### config.mk
export PLATFORM = asap7
export DESIGN_NAME = control_sequencer_flat
export DESIGN_NICKNAME = d
export VERILOG_FILES = /design/src/rtl/control_sequencer_if.sv /design/src/rtl/control_sequencer.sv /design/src/flat_wrapper.sv
export SDC_FILE = /design/constraint.sdc
export NUM_CORES = 1
export LEC_CHECK = 0
export ABC_AREA = 1
export BUFFER_PORTS_ARGS = -buffer_cell BUFx2_ASAP7_75t_R
export CAP_MARGIN = 20
export CORE_MARGIN = 1.5
export CORE_UTILIZATION = 50
export CORNER = BC
export DETAILED_ROUTE_END_ITERATION = 10
export HOLD_SLACK_MARGIN = 15.0
export PLACE_DENSITY = 0.83
export SLEW_MARGIN = 20
export SYNTH_ARGS = -nofsm -noshare
export SYNTH_HDL_FRONTEND = slang
export SYNTH_SLANG_ARGS = --single-unit
### constraint.sdc
# times in ps, capacitances in fF
create_clock -name clock -period 295 [get_ports clock]
set_input_delay 44.25 -clock clock [delete_from_list [all_inputs] [get_ports clock]]
set_output_delay 44.25 -clock clock [all_outputs]
set_load 1 [all_outputs]
### src/rtl/control_sequencer_if.sv
// control_sequencer_if
//   Bundles the datapath-facing signals of the control sequencer.
//   master : sequencer side (drives strobes, reads opcode and mem_ready)
//   slave  : datapath/RAM side (drives opcode and mem_ready, reads strobes)
//   opcode      : IR[31:27] read back from the datapath
//   mem_ready   : RAM read data valid / write accepted this cycle
//   pco..opi    : datapath register strobes
//   gra..baout  : register-select / bus encode strobes
//   mem_read/mem_write : RAM strobes
interface control_sequencer_if;
    logic [4:0] opcode;
    logic       mem_ready;
    logic       pco, pci, incpc, iri, mari, mdri, mdro;
    logic       hii, hio, loi, loo, ryi;
    logic       rzhi, rzli, rzho, rzlo, csigno, ipo, opi;
    logic       gra, grb, grc, rin, rout, baout;
    logic       mem_read, mem_write;

    modport master (
        input  opcode, mem_ready,
        output pco, pci, incpc, iri, mari, mdri, mdro,
        output hii, hio, loi, loo, ryi,
        output rzhi, rzli, rzho, rzlo, csigno, ipo, opi,
        output gra, grb, grc, rin, rout, baout,
        output mem_read, mem_write
    );

    modport slave (
        output opcode, mem_ready,
        input  pco, pci, incpc, iri, mari, mdri, mdro,
        input  hii, hio, loi, loo, ryi,
        input  rzhi, rzli, rzho, rzlo, csigno, ipo, opi,
        input  gra, grb, grc, rin, rout, baout,
        input  mem_read, mem_write
    );
endinterface

### src/rtl/control_sequencer.sv
// control_sequencer
//   Hardwired Moore control unit for the single-bus 32-bit datapath: fetch
//   (T0-T2) followed by opcode-specific execute steps (T3-T7).
//   clock   : system clock, rising edge
//   clear   : synchronous active-low reset
//   start   : leave IDLE / restart from HALT
//   stop    : return to IDLE at the next instruction boundary
//   dp      : datapath strobes, opcode and RAM handshake
//   busy    : high in every state except IDLE/HALT/FAULT
//   halted, fault : status levels; illegal : 1-cycle pulse in T3
//   step    : current step index (T0=0), 0 outside T0-T7
//
//   state   | meaning
//   --------+-----------------------------------------------
//   S_T0    | PC -> MAR, PC increment
//   S_T1    | memory read into MDR, waits on mem_ready
//   S_T2    | MDR -> IR
//   S_T3-T7 | execute steps, decoded by opcode class
//   S_IDLE  | stopped, all outputs low
//   S_HALT  | halt instruction executed, waits for start
//   S_FAULT | memory handshake timed out, only clear exits
module control_sequencer #(
    parameter int MEM_TIMEOUT = 15
) (
    input  logic                       clock,
    input  logic                       clear,
    input  logic                       start,
    input  logic                       stop,
    control_sequencer_if.master        dp,
    output logic                       busy,
    output logic                       halted,
    output logic                       fault,
    output logic                       illegal,
    output logic [3:0]                 step
);

    // T-steps encode their own step index so step can be read off directly.
    typedef enum logic [3:0] {
        S_T0 = 4'd0, S_T1 = 4'd1, S_T2 = 4'd2, S_T3 = 4'd3,
        S_T4 = 4'd4, S_T5 = 4'd5, S_T6 = 4'd6, S_T7 = 4'd7,
        S_IDLE = 4'd8, S_HALT = 4'd9, S_FAULT = 4'd10
    } state_t;

    typedef enum logic [3:0] {
        C_LD, C_LDI, C_ST, C_R, C_IMM, C_MUL, C_IN, C_OUT, C_NOP, C_HALT, C_ILL
    } cls_t;

    localparam logic [3:0] CNT_LAST = 4'(MEM_TIMEOUT - 1);

    state_t     state_q, state_d;
    logic [3:0] cnt_q, cnt_d;
    cls_t       cls;
    logic       waiting;

    always_comb begin
        cls = C_ILL;
        if      (dp.opcode == 5'd0)                         cls = C_LD;
        else if (dp.opcode == 5'd1)                         cls = C_LDI;
        else if (dp.opcode == 5'd2)                         cls = C_ST;
        else if (dp.opcode <= 5'd11)                        cls = C_R;
        else if (dp.opcode <= 5'd14)                        cls = C_IMM;
        else if (dp.opcode <= 5'd16)                        cls = C_MUL;
        else if (dp.opcode == 5'd22)                        cls = C_IN;
        else if (dp.opcode == 5'd23)                        cls = C_OUT;
        else if (dp.opcode == 5'd24)                        cls = C_NOP;
        else if (dp.opcode == 5'd25)                        cls = C_HALT;
    end

    always_ff @(posedge clock) begin
        if (!clear) begin
            state_q <= S_IDLE;
            cnt_q   <= '0;
        end else begin
            state_q <= state_d;
            cnt_q   <= cnt_d;
        end
    end

    always_comb begin
        state_d = state_q;
        waiting = (state_q == S_T1) ||
                  (state_q == S_T6 && cls == C_LD) ||
                  (state_q == S_T7 && cls == C_ST);
        case (state_q)
            S_IDLE:  if (start) state_d = S_T0;
            S_T0:    state_d = stop ? S_IDLE : S_T1;
            S_T1:    if (dp.mem_ready) state_d = S_T2;
            S_T2:    state_d = S_T3;
            S_T3: begin
                case (cls)
                    C_R, C_IMM, C_LDI, C_LD, C_ST, C_MUL: state_d = S_T4;
                    C_HALT:                               state_d = S_HALT;
                    default:                              state_d = S_T0;
                endcase
            end
            S_T4:    state_d = S_T5;
            S_T5:    state_d = (cls == C_LD || cls == C_ST || cls == C_MUL) ? S_T6 : S_T0;
            S_T6: begin
                if (cls == C_LD)      state_d = dp.mem_ready ? S_T7 : S_T6;
                else if (cls == C_ST) state_d = S_T7;
                else                  state_d = S_T0;
            end
            S_T7:    if (cls != C_ST || dp.mem_ready) state_d = S_T0;
            S_HALT:  if (start) state_d = S_T0;
            S_FAULT: state_d = S_FAULT;
            default: state_d = S_IDLE;
        endcase
        // Timeout wins over holding; the wait counter restarts on every step change.
        if (waiting && !dp.mem_ready && cnt_q == CNT_LAST) state_d = S_FAULT;
        if (state_d != state_q) cnt_d = '0;
        else if (waiting)       cnt_d = cnt_q + 4'd1;
        else                    cnt_d = cnt_q;
    end

    always_comb begin
        {dp.pco, dp.pci, dp.incpc, dp.iri, dp.mari, dp.mdri, dp.mdro} = '0;
        {dp.hii, dp.hio, dp.loi, dp.loo, dp.ryi} = '0;
        {dp.rzhi, dp.rzli, dp.rzho, dp.rzlo, dp.csigno, dp.ipo, dp.opi} = '0;
        {dp.gra, dp.grb, dp.grc, dp.rin, dp.rout, dp.baout} = '0;
        {dp.mem_read, dp.mem_write} = '0;
        illegal = 1'b0;
        halted  = (state_q == S_HALT);
        fault   = (state_q == S_FAULT);
        busy    = !(state_q == S_IDLE || state_q == S_HALT || state_q == S_FAULT);
        step    = state_q[3] ? 4'd0 : state_q;
        case (state_q)
            S_T0: {dp.pco, dp.mari, dp.pci, dp.incpc} = '1;
            S_T1: {dp.mem_read, dp.mdri} = '1;
            S_T2: {dp.mdro, dp.iri} = '1;
            S_T3: begin
                case (cls)
                    C_R, C_IMM:        {dp.grb, dp.rout, dp.ryi} = '1;
                    C_LDI, C_LD, C_ST: {dp.grb, dp.baout, dp.ryi} = '1;
                    C_MUL:             {dp.gra, dp.rout, dp.ryi} = '1;
                    C_IN:              {dp.ipo, dp.gra, dp.rin} = '1;
                    C_OUT:             {dp.gra, dp.rout, dp.opi} = '1;
                    C_ILL:             illegal = 1'b1;
                    default: ;
                endcase
            end
            S_T4: begin
                case (cls)
                    C_R:                      {dp.grc, dp.rout, dp.rzli} = '1;
                    C_IMM, C_LDI, C_LD, C_ST: {dp.csigno, dp.rzli} = '1;
                    C_MUL:                    {dp.grb, dp.rout, dp.rzhi, dp.rzli} = '1;
                    default: ;
                endcase
            end
            S_T5: begin
                case (cls)
                    C_R, C_IMM, C_LDI: {dp.rzlo, dp.gra, dp.rin} = '1;
                    C_LD, C_ST:        {dp.rzlo, dp.mari} = '1;
                    C_MUL:             {dp.rzlo, dp.loi} = '1;
                    default: ;
                endcase
            end
            S_T6: begin
                case (cls)
                    C_LD:  {dp.mem_read, dp.mdri} = '1;
                    C_ST:  {dp.gra, dp.rout, dp.mdri} = '1;
                    C_MUL: {dp.rzho, dp.hii} = '1;
                    default: ;
                endcase
            end
            S_T7: begin
                case (cls)
                    C_LD:    {dp.mdro, dp.gra, dp.rin} = '1;
                    C_ST:    dp.mem_write = 1'b1;
                    default: ;
                endcase
            end
            default: ;
        endcase
    end

endmodule
### src/flat_wrapper.sv
// flat-port wrapper written by rule: the top's interface ports become plain ports
module control_sequencer_flat 
#(
    parameter int MEM_TIMEOUT = 15
)
  (clock, clear, start, stop, busy, halted, fault, illegal, step, dp_opcode, dp_mem_ready, dp_pco, dp_pci, dp_incpc, dp_iri, dp_mari, dp_mdri, dp_mdro, dp_hii, dp_hio, dp_loi, dp_loo, dp_ryi, dp_rzhi, dp_rzli, dp_rzho, dp_rzlo, dp_csigno, dp_ipo, dp_opi, dp_gra, dp_grb, dp_grc, dp_rin, dp_rout, dp_baout, dp_mem_read, dp_mem_write);
  control_sequencer_if dp_i ();
  input  logic clock;
  input  logic clear;
  input  logic start;
  input  logic stop;
  output logic busy;
  output logic halted;
  output logic fault;
  output logic illegal;
  output logic [3:0] step;
  input wire logic [$bits(dp_i.opcode)-1:0] dp_opcode;
  input wire logic [$bits(dp_i.mem_ready)-1:0] dp_mem_ready;
  output wire logic [$bits(dp_i.pco)-1:0] dp_pco;
  output wire logic [$bits(dp_i.pci)-1:0] dp_pci;
  output wire logic [$bits(dp_i.incpc)-1:0] dp_incpc;
  output wire logic [$bits(dp_i.iri)-1:0] dp_iri;
  output wire logic [$bits(dp_i.mari)-1:0] dp_mari;
  output wire logic [$bits(dp_i.mdri)-1:0] dp_mdri;
  output wire logic [$bits(dp_i.mdro)-1:0] dp_mdro;
  output wire logic [$bits(dp_i.hii)-1:0] dp_hii;
  output wire logic [$bits(dp_i.hio)-1:0] dp_hio;
  output wire logic [$bits(dp_i.loi)-1:0] dp_loi;
  output wire logic [$bits(dp_i.loo)-1:0] dp_loo;
  output wire logic [$bits(dp_i.ryi)-1:0] dp_ryi;
  output wire logic [$bits(dp_i.rzhi)-1:0] dp_rzhi;
  output wire logic [$bits(dp_i.rzli)-1:0] dp_rzli;
  output wire logic [$bits(dp_i.rzho)-1:0] dp_rzho;
  output wire logic [$bits(dp_i.rzlo)-1:0] dp_rzlo;
  output wire logic [$bits(dp_i.csigno)-1:0] dp_csigno;
  output wire logic [$bits(dp_i.ipo)-1:0] dp_ipo;
  output wire logic [$bits(dp_i.opi)-1:0] dp_opi;
  output wire logic [$bits(dp_i.gra)-1:0] dp_gra;
  output wire logic [$bits(dp_i.grb)-1:0] dp_grb;
  output wire logic [$bits(dp_i.grc)-1:0] dp_grc;
  output wire logic [$bits(dp_i.rin)-1:0] dp_rin;
  output wire logic [$bits(dp_i.rout)-1:0] dp_rout;
  output wire logic [$bits(dp_i.baout)-1:0] dp_baout;
  output wire logic [$bits(dp_i.mem_read)-1:0] dp_mem_read;
  output wire logic [$bits(dp_i.mem_write)-1:0] dp_mem_write;
  assign dp_i.opcode = dp_opcode;
  assign dp_i.mem_ready = dp_mem_ready;
  assign dp_pco = dp_i.pco;
  assign dp_pci = dp_i.pci;
  assign dp_incpc = dp_i.incpc;
  assign dp_iri = dp_i.iri;
  assign dp_mari = dp_i.mari;
  assign dp_mdri = dp_i.mdri;
  assign dp_mdro = dp_i.mdro;
  assign dp_hii = dp_i.hii;
  assign dp_hio = dp_i.hio;
  assign dp_loi = dp_i.loi;
  assign dp_loo = dp_i.loo;
  assign dp_ryi = dp_i.ryi;
  assign dp_rzhi = dp_i.rzhi;
  assign dp_rzli = dp_i.rzli;
  assign dp_rzho = dp_i.rzho;
  assign dp_rzlo = dp_i.rzlo;
  assign dp_csigno = dp_i.csigno;
  assign dp_ipo = dp_i.ipo;
  assign dp_opi = dp_i.opi;
  assign dp_gra = dp_i.gra;
  assign dp_grb = dp_i.grb;
  assign dp_grc = dp_i.grc;
  assign dp_rin = dp_i.rin;
  assign dp_rout = dp_i.rout;
  assign dp_baout = dp_i.baout;
  assign dp_mem_read = dp_i.mem_read;
  assign dp_mem_write = dp_i.mem_write;
  control_sequencer #(.MEM_TIMEOUT(MEM_TIMEOUT)) u_core (.clock(clock), .clear(clear), .start(start), .stop(stop), .dp(dp_i), .busy(busy), .halted(halted), .fault(fault), .illegal(illegal), .step(step));
endmodule
==> metrics.yaml, run 1 <==
grt_first_pass_wirelength_um: 683
post-route-cell-area_sq_um: 23.8
synth_xor_area_share_pct: 4.08
syn_area_per_cell_sq_um: 0.101
status: "finished, final reports clean"
post_cts_resized: 0
core_region_area_sq_um: 37.2
cts_tree: "built"
layout.cells.most_common: "BUFx2_ASAP7_75t_R"
setup_viol: 0
vias_per_cell: 5.69
power_frac_clock_pct: 21.0
clock_latency_ps: 28
drt_pass1_iterations: 2
combinationalPowerShare_pct: 43.9
yosys.area.top_type_share_pct: 12.2
dpl_cell_area_sq_um: 23.6
route.detailed.drc: 0
timing.critical_path.slowest_stage_cell: "DFFHQNx1_ASAP7_75t_R"
worst_setup_path_startpoint: "u_core.state_q[2]$_SDFF_PN0_"
synth_warnings: 1
area_fraction_in_compound_gates_after_synthesis_pct: 21.3
synth_comb_area_leader: "simple AND/OR/NAND/NOR gates"
synthesized_area_fraction_occupied_by_adder_cells_pct: 0
post-route-util_pct: 64.0
p_per_area_mw_per_mm2: 5350
cts_num_sinks: 8
post-place-cells: 277
synth_async_sr_flop_share_pct: 0
synth.largest_area_cell: "NAND2x1_ASAP7_75t_R"
worstSetupEndpointType: "primary output"
power.share.switching_pct: 40.7
path_common_cell: "NAND2x1_ASAP7_75t_R"
postSynthCellCount: 198
die_ht_um: 9.33
stdcell_count: 280
wl_per_cell_um: 1.44
post-route-period-util_pct: 95.9
whs_ps: 26.7
grt_overflow: 0
globalRouteTotalUtil_pct: 5.84
layout-area-overhead-vs-synth_pct: 18.9
row_count: 22
die_w_um: 9.33
p_sw_uw: 51.9
postSynthRegisterBits: 8
yosysUniqueCellTypes: 29
cts-buffers-inserted: 3
vdd_ir_drop_max_mv: 2.22
total_power_uw: 127
critPathRequiredTime_ps: 251
rsz_0062_raised_after_global_routing: "no"
floorplan.io_pins: 45
r2r_slack_ps: 40
globalplace.congestion: 0.505
clockRootBuffer: "BUFx2_ASAP7_75t_R"
cp_cell_sequence: "NAND2x1 > INVx1 > AND3x1 > NAND2x1 > OAI21x1 > OR4x1 > BUFx2"
number_of_global_route_vias_before_repair: 1579
pre_cts_slack_ps: 15.7
nFillCells: 220
reg2reg_from: "u_core.state_q[2]$_SDFF_PN0_"
startpoint_type: "register"
clk_transition_reported_paths_ps: 10
hold_start: "clear"
finish.net_count: 248
cts_setup_buffers: 0
cp_slowest_stage_delay_ps: 61
die_area_sq_um: 87.0
synth_simple_gate_area_share_pct: 48.4
buffer_ports.inserted: 41
timing.critical_path.depth: 7
drt_iter0_markers: 20
hold_violations: 0
worst_case_clock_skew_ps: 1.76
setup_ws_ps: 12.0
number_of_max_cap_violations: 0
postRouteWirelength_um: 403
worstHoldPathCells: 2
tightestPinTransition_ps: 65.4
yosysSeqAreaShare_pct: 11.7
timing.rr.end: "u_core.cnt_q[2]$_SDFFE_PP0P_"
final_cell_mix: "44 x BUFx2_ASAP7_75t_R, 30 x INVx1_ASAP7_75t_R, 28 x NOR2x1_ASAP7_75t_R, 28 x NAND2x1_ASAP7_75t_R, 12 x AOI21x1_ASAP7_75t_R"
route.vias.total: 1592
drt.antenna.violating_nets: 0
grt_start_max_net_pins: 9
hpwl_after_dpl_um: 370
post_synth_instance_area_sq_um: 20.0
cp_num_buf_inv: 2
worstPathArrival_ps: 239
critical-path-top-delay-family: "simple AND/OR/NAND/NOR gates"
timing.max_slew.rel_slack_pct: 79.6
clk_path_buf_depth: 2
antennaDiodeCount: 0
crit_path_end: "dp_rout"
floorplan.initialDensity_pct: 53.8
tns_ps: 0
max_freq_ghz: 3.53
critical_path_peak_fanout: 8
share_of_cells_above_drive_strength_1_pct: 36.4
cts_htree_levels: 1
slew_viol_final: 0
final_period_minus_worst_setup_slack_ps: 283
p_leak_nw: 15.7
synth_top_cells_by_area: "NAND2x1_ASAP7_75t_R 12%, NOR2x1_ASAP7_75t_R 12%, DFFHQNx1_ASAP7_75t_R 12%, AOI21x1_ASAP7_75t_R 7.0%, INVx1_ASAP7_75t_R 6.6%"
hp-class: "in2reg"
criticalPathCategory: "reg2out"
count_of_cells_along_the_worst_register_to_register_path: 11
cts.hold.buffers_added: 0
internal_portion_of_total_power_uw: 75.5
share_seq_of_total_power_pct: 35.1
synth-main-ff-cell: "DFFHQNx1_ASAP7_75t_R"
-- area by class of cell --
cell class                 instances  area (sq um)  area share [%]
sequential                         8          2.33            9.80
clock buffer                       3         0.219           0.919
tap                               44          1.28            5.39
inverter                          39          1.91            8.02
timing repair buffer              43          3.16            13.3
multi-input combinational        140          14.8            62.0
tie                                3         0.131           0.551
-- synthesized netlist by cell type (2+ instances only) --
cell type              n
AND2x2_ASAP7_75t_R     7
AND3x1_ASAP7_75t_R     8
AO21x1_ASAP7_75t_R     7
AOI21x1_ASAP7_75t_R   12
AOI22x1_ASAP7_75t_R    2
BUFx2_ASAP7_75t_R      6
BUFx6f_ASAP7_75t_R     3
DFFHQNx1_ASAP7_75t_R   8
INVx1_ASAP7_75t_R     30
INVx2_ASAP7_75t_R      7
NAND2x1_ASAP7_75t_R   28
NAND2x2_ASAP7_75t_R    6
NAND3x1_ASAP7_75t_R    5
NOR2x1_ASAP7_75t_R    28
NOR2x2_ASAP7_75t_R     2
NOR3x1_ASAP7_75t_R     4
OA21x2_ASAP7_75t_R     9
OAI21x1_ASAP7_75t_R    9
OR4x1_ASAP7_75t_R      4
XOR2x2_ASAP7_75t_R     4
-- power groups by stage --
stage / logic [mW] / clock network (mW) / registers (mW)
CTS: 0.0562 / 0.0271 / 0.0448
global placement: 0.0558 / 0 / 0.0459
global route: 0.0589 / 0.0288 / 0.0448
floorplan: 0.0491 / 0 / 0.0438
finish: 0.0559 / 0.0268 / 0.0448
detailed placement: 0.0561 / 0 / 0.0460
-- how the worst min path moves through the flow --
| stage | slack (ps) | endpoint |
|---|---|---|
| finish | 27 | u_core.state_q[3]$_SDFF_PN1_ |
| global placement | 56 | u_core.state_q[3]$_SDFF_PN1_ |
| detailed placement | 56 | u_core.state_q[3]$_SDFF_PN1_ |
| floorplan | 41 | u_core.state_q[3]$_SDFF_PN1_ |
| CTS | 26 | u_core.state_q[3]$_SDFF_PN1_ |
| global route | 26 | u_core.state_q[3]$_SDFF_PN1_ |
-- worst register-to-register path: cells and delay by family (launching register included) --
kind,cells,stage delay [ps]
AOI/OAI and AO/OA,1,16
DFF,1,61
and+or+nand+nor,6,108
xor gates and xnor gates,1,22
buffers and inverters,3,39
-- routing by layer --
layer	routed length [um]	track usage, %
M2	161	12.9
M3	190	11.5
M4	36	2.52
M5	14	1.40
M6	0	0
M7	0	0
-- cells by family (layout without fill, tap and decap cells) --
family / after synthesis / in the layout
buffers and inverters: 49 / 85
AO/OA/AOI/OAI: 39 / 39
flip-flops: 8 / 8
XOR/XNOR: 5 / 5
other: 1 / 3
AND/OR/NAND/NOR: 96 / 96
-- registers in the layout, summed over array words and instances, names as in the netlist --
register / cells
u_core.state_q: 4
u_core.cnt_q: 4
(Power assumes the default switching activity.)
==> inputs of run 2 (changes only) <==
CORE_MARGIN = 1.2   (was 1.5)
==> run 2 against run 1 <==
Effect of this change: sequential share of layout area unchanged; non-clock buffer count unchanged; count of clock-buffer cells in the layout unchanged; first-iteration DRC count down 30%; utilization unchanged; via count up 1.6%; cell count unchanged; clock skew up 0.095 ps; combinational power about the same; setup slack better by 0.11 ps; critical endpoint unchanged; largest cell class unchanged; largest power group unchanged.
==> metrics.yaml, run 2 (synthesis gave the netlist of run 1 again) <==
status: "finished, final reports clean"
die_area_sq_um: 76.2  # -12%
tightestPinTransition_ps: 67.1  # +1.65 ps
grt_first_pass_wirelength_um: 664  # -2.8%
criticalPathCategory: "reg2out"
vdd_ir_drop_max_mv: 2.20  # -1.0%
vias_per_cell: 5.78  # +1.6%
p_per_area_mw_per_mm2: 5370  # +0.25%
slew_viol_final: 0  # unchanged
floorplan.io_pins: 45  # unchanged
critical_path_peak_fanout: 8  # unchanged
worstSetupEndpointType: "primary output"
clockRootBuffer: "BUFx2_ASAP7_75t_R"
path_common_cell: "NAND2x1_ASAP7_75t_R"
critPathRequiredTime_ps: 251  # about the same
floorplan.initialDensity_pct: 53.8  # unchanged
layout-area-overhead-vs-synth_pct: 18.9  # unchanged
rsz_0062_raised_after_global_routing: "no"
final_period_minus_worst_setup_slack_ps: 283  # -0.110 ps
drt.antenna.violating_nets: 0  # unchanged
route.vias.total: 1617  # +1.6%
cts_tree: "built"
setup_viol: 0  # unchanged
cp_num_buf_inv: 2  # unchanged
buffer_ports.inserted: 41  # unchanged
route.detailed.drc: 0  # unchanged
number_of_global_route_vias_before_repair: 1513  # -4.2%
tns_ps: 0  # unchanged
layout.cells.most_common: "BUFx2_ASAP7_75t_R"
cp_slowest_stage_delay_ps: 61  # about the same
max_freq_ghz: 3.54  # about the same
post_cts_resized: 0  # unchanged
critical-path-top-delay-family: "simple AND/OR/NAND/NOR gates"
clk_path_buf_depth: 2  # unchanged
post-route-cell-area_sq_um: 23.8  # unchanged
clock_latency_ps: 28  # about the same
hp-class: "in2reg"
antennaDiodeCount: 0  # unchanged
grt_start_max_net_pins: 9  # unchanged
finish.net_count: 248  # unchanged
wl_per_cell_um: 1.41  # -2.2%
hpwl_after_dpl_um: 356  # -3.9%
timing.critical_path.slowest_stage_cell: "DFFHQNx1_ASAP7_75t_R"
timing.max_slew.rel_slack_pct: 79.0  # -0.52 points
final_cell_mix: "44 x BUFx2_ASAP7_75t_R, 30 x INVx1_ASAP7_75t_R, 28 x NOR2x1_ASAP7_75t_R, 28 x NAND2x1_ASAP7_75t_R, 12 x AOI21x1_ASAP7_75t_R"
worst_case_clock_skew_ps: 1.85  # +0.0951 ps
total_power_uw: 128  # +0.25%
grt_overflow: 0  # unchanged
setup_ws_ps: 12.2  # +0.110 ps
post-route-period-util_pct: 95.9  # about the same
postRouteWirelength_um: 394  # -2.2%
post-route-util_pct: 64.0  # unchanged
globalplace.congestion: 0.495  # -2.0%
cts_htree_levels: 1  # unchanged
cts_num_sinks: 8  # unchanged
dpl_cell_area_sq_um: 23.6  # unchanged
die_ht_um: 8.73  # -6.4%
pre_cts_slack_ps: 15.6  # -0.0590 ps
globalRouteTotalUtil_pct: 6.59  # +0.74 points
die_w_um: 8.73  # -6.4%
cp_cell_sequence: "NAND2x1 > INVx1 > AND3x1 > NAND2x1 > OAI21x1 > OR4x1 > BUFx2"
drt_pass1_iterations: 2  # unchanged
cts_setup_buffers: 0  # unchanged
number_of_max_cap_violations: 0  # unchanged
cts.hold.buffers_added: 0  # unchanged
clk_transition_reported_paths_ps: 10  # about the same
p_leak_nw: 15.7  # unchanged
core_region_area_sq_um: 37.2  # unchanged
share_of_cells_above_drive_strength_1_pct: 36.4  # unchanged
worstPathArrival_ps: 239  # about the same
startpoint_type: "register"
row_count: 22  # unchanged
hold_violations: 0  # unchanged
reg_top3: "u_core.cnt_q x4, u_core.state_q x4"
cts-buffers-inserted: 3  # unchanged
drt_iter0_markers: 14  # -30%
[run 2: worst paths after layout]
check,slack [ps],start,cells past startpoint,endpoint
worst max-delay path,12,u_core.state_q[2]$_SDFF_PN0_,7,dp_rout
worst min-delay path,27,clear,2,u_core.state_q[3]$_SDFF_PN1_
worst max register to register,40,u_core.state_q[2]$_SDFF_PN0_,11,u_core.cnt_q[2]$_SDFFE_PP0P_
worst min register to register,57,u_core.cnt_q[1]$_SDFFE_PP0P_,2,u_core.cnt_q[1]$_SDFFE_PP0P_
[run 2: area by class of cell]
| type | count | area (sq um) |
|---|---|---|
| fillers | 212 | 13.4 |
| multi-input cells | 140 | 14.8 |
| tie cells | 3 | 0.131 |
| clock buffers | 3 | 0.219 |
| well taps | 44 | 1.28 |
| inverters | 39 | 1.91 |
| flip-flops and latches | 8 | 2.33 |
| repair buffers | 43 | 3.16 |
[run 2: metrics by stage]
stage	cells	hold slack, ps
after floorplan	200	41.4
after global placement	277	55.7
after detailed placement	277	55.9
after CTS	280	26.1
after global routing	280	24.9
final	280	26.5
[run 2: report_power, final]
group	total, mW	internal, mW	switching [mW]
combinational	0.0561	0.0197	0.0363
sequential	0.0448	0.0422	0.00258
clock	0.0269	0.0136	0.0133
total	0.128	0.0755	0.0522
[run 2: layer usage]
metal  vias up  wire [um]  GRT usage (%)
M2         818        147           14.1
M7           -          0              0
M3          90        183           12.6
M4          24         45           3.41
M6           0          0              0
M5           0         17           2.05
M1         685          -              -
==> inputs of run 3 (changes only) <==
ABC_CLOCK_PERIOD_IN_PS = 295   (was default)
CORE_MARGIN = default   (was 1.2)
CORE_UTILIZATION = 54   (was 50)
PLACE_DENSITY = 0.88   (was 0.83)
==> run 3 against run 2 <==
Effect of this change: sequential share of layout area about the same; utilization up 2.0 points; wire length up 0.76%; critical path depth up 5; largest power group unchanged; sequential power about the same; critical path type is now in2out; setup slack worse by 0.79 ps; first-iteration DRC count down 29%; global-route usage up 0.88 points; sequential cell count unchanged.
==> metrics.yaml, run 3 (synthesis gave the netlist of run 1 again) <==
status: "finished, final reports clean"
timing.max_slew.rel_slack_pct: 78.7  # -0.34 points
row_count: 22  # unchanged
dpl_cell_area_sq_um: 23.5  # -0.37%
final_period_minus_worst_setup_slack_ps: 284  # +0.791 ps
cts-buffers-inserted: 3  # unchanged
total_power_uw: 128  # +0.49%
drt_iter0_markers: 10  # -4
wl_per_cell_um: 1.42  # +1.1%
m3_length_um: 194  # +6.0%
vdd_ir_drop_max_mv: 1.86  # -15%
number_of_max_cap_violations: 0  # unchanged
die_w_um: 8.09  # -7.3%
layout.cells.most_common: "BUFx2_ASAP7_75t_R"
hpwl_after_dpl_um: 350  # -1.6%
die_ht_um: 8.09  # -7.3%
grt_first_pass_wirelength_um: 649  # -2.3%
postRouteWirelength_um: 397  # +0.76%
reg_top3: "u_core.cnt_q x4, u_core.state_q x4"
route.detailed.drc: 0  # unchanged
post-place-cells: 276  # -0.36%
die_area_sq_um: 65.4  # -14%
worst_case_clock_skew_ps: 1.72  # -0.133 ps
worstSetupEndpointType: "primary output"
cts_num_sinks: 8  # unchanged
tightestPinTransition_ps: 68.1  # +1.09 ps
critPathRequiredTime_ps: 251  # about the same
max_freq_ghz: 3.53  # -0.28%
clock_latency_ps: 28  # about the same
whs_ps: 26.2  # -0.351 ps
share_of_cells_above_drive_strength_1_pct: 36.2  # -0.27 points
tns_ps: 0  # unchanged
number_of_global_route_vias_before_repair: 1531  # +1.2%
buffer_ports.inserted: 41  # unchanged
antennaDiodeCount: 0  # unchanged
finish.net_count: 247  # -0.40%
stdcell_count: 279  # -0.36%
clockRootBuffer: "BUFx2_ASAP7_75t_R"
final_cell_mix: "44 x BUFx2_ASAP7_75t_R, 30 x INVx1_ASAP7_75t_R, 28 x NOR2x1_ASAP7_75t_R, 28 x NAND2x1_ASAP7_75t_R, 12 x AOI21x1_ASAP7_75t_R"
cts.hold.buffers_added: 0  # unchanged
grt_overflow: 0  # unchanged
p_leak_nw: 15.5  # -0.98%
rsz_0062_raised_after_global_routing: "no"
vias_per_cell: 6.02  # +4.2%
hp-class: "in2reg"
floorplan.initialDensity_pct: 55.7  # +1.9 points
grt_start_max_net_pins: 10  # +1
hold_violations: 0  # unchanged
drt.antenna.violating_nets: 0  # unchanged
clk_transition_reported_paths_ps: 11  # about the same
post_cts_resized: 0  # unchanged
globalRouteTotalUtil_pct: 7.46  # +0.88 points
wl_m2_um: 145  # -1.4%
p_per_area_mw_per_mm2: 5410  # +0.86%
drt_pass1_iterations: 2  # unchanged
cts_setup_buffers: 0  # unchanged
globalplace.congestion: 0.502  # +1.4%
layout-area-overhead-vs-synth_pct: 18.5
m4WireLength_um: 39  # -13%
worstPathArrival_ps: 239  # about the same
startpoint_type: "primary input"
slew_viol_final: 0  # unchanged
post-route-period-util_pct: 96.1  # +0.27 points
criticalPathCategory: "in2out"
critical_path_peak_fanout: 5  # -3
core_region_area_sq_um: 35.9  # -3.4%
post-route-cell-area_sq_um: 23.7  # -0.37%
setup_viol: 0  # unchanged
cts_tree: "built"
cts_htree_levels: 1  # unchanged
route.vias.total: 1679  # +3.8%
floorplan.io_pins: 45  # unchanged
clk_path_buf_depth: 2  # unchanged
## run 3: cell types whose count changed in the layout (fill, tap and decap cells not counted), sizes merged
cell / change
BUF: -1
## run 3: final timing paths
check | end | slack [ps] | start | cells after the start
setup / recovery | dp_rout | 11 | dp_opcode[2] | 12
hold / removal | u_core.state_q[3]$_SDFF_PN1_ | 26 | clear | 2
setup reg to reg | u_core.cnt_q[2]$_SDFFE_PP0P_ | 37 | u_core.state_q[1]$_SDFF_PN0_ | 10
hold reg to reg | u_core.cnt_q[1]$_SDFFE_PP0P_ | 57 | u_core.cnt_q[1]$_SDFFE_PP0P_ | 2
## run 3: layout make-up
cell class	count	area [sq um]
clock buffer	3	0.219
fill	208	12.2
inverter	39	1.91
multi-input combinational	140	14.8
sequential	8	2.33
tap	44	1.28
tie	3	0.131
timing repair buffer	42	3.08
## run 3: per-stage QoR
stage	worst slack (ps)	utilization, %
after floorplan	49.6	-
after global placement	18.7	65.4
after detailed placement	13.7	65.4
after CTS	13.5	66.0
after global routing	5.99	66.0
final	11.4	66.0
## run 3: per-layer routing
layer	part of all wire [%]	track usage, %	vias up
M7	0	0	-
M1	-	-	683
M2	37	15.5	892
M3	49	14.9	80
M5	4.3	2.75	0
M6	0	0	0
M4	9.8	3.18	24
## run 3: power by group
part	internal [mW]	switching [mW]
combinational	0.0196	0.0363
clock	0.0136	0.0140
sequential	0.0422	0.00262
## run 3: critical path, cell delays in order
cell                 delay, ps
BUFx2_ASAP7_75t_R           18
INVx2_ASAP7_75t_R           10
OA21x2_ASAP7_75t_R          21
INVx2_ASAP7_75t_R           12
NOR2x1_ASAP7_75t_R          19
INVx2_ASAP7_75t_R           14
AO21x1_ASAP7_75t_R          24
NOR2x1_ASAP7_75t_R          14
NAND2x1_ASAP7_75t_R         10
INVx1_ASAP7_75t_R            9
OR4x1_ASAP7_75t_R           26
BUFx2_ASAP7_75t_R           14
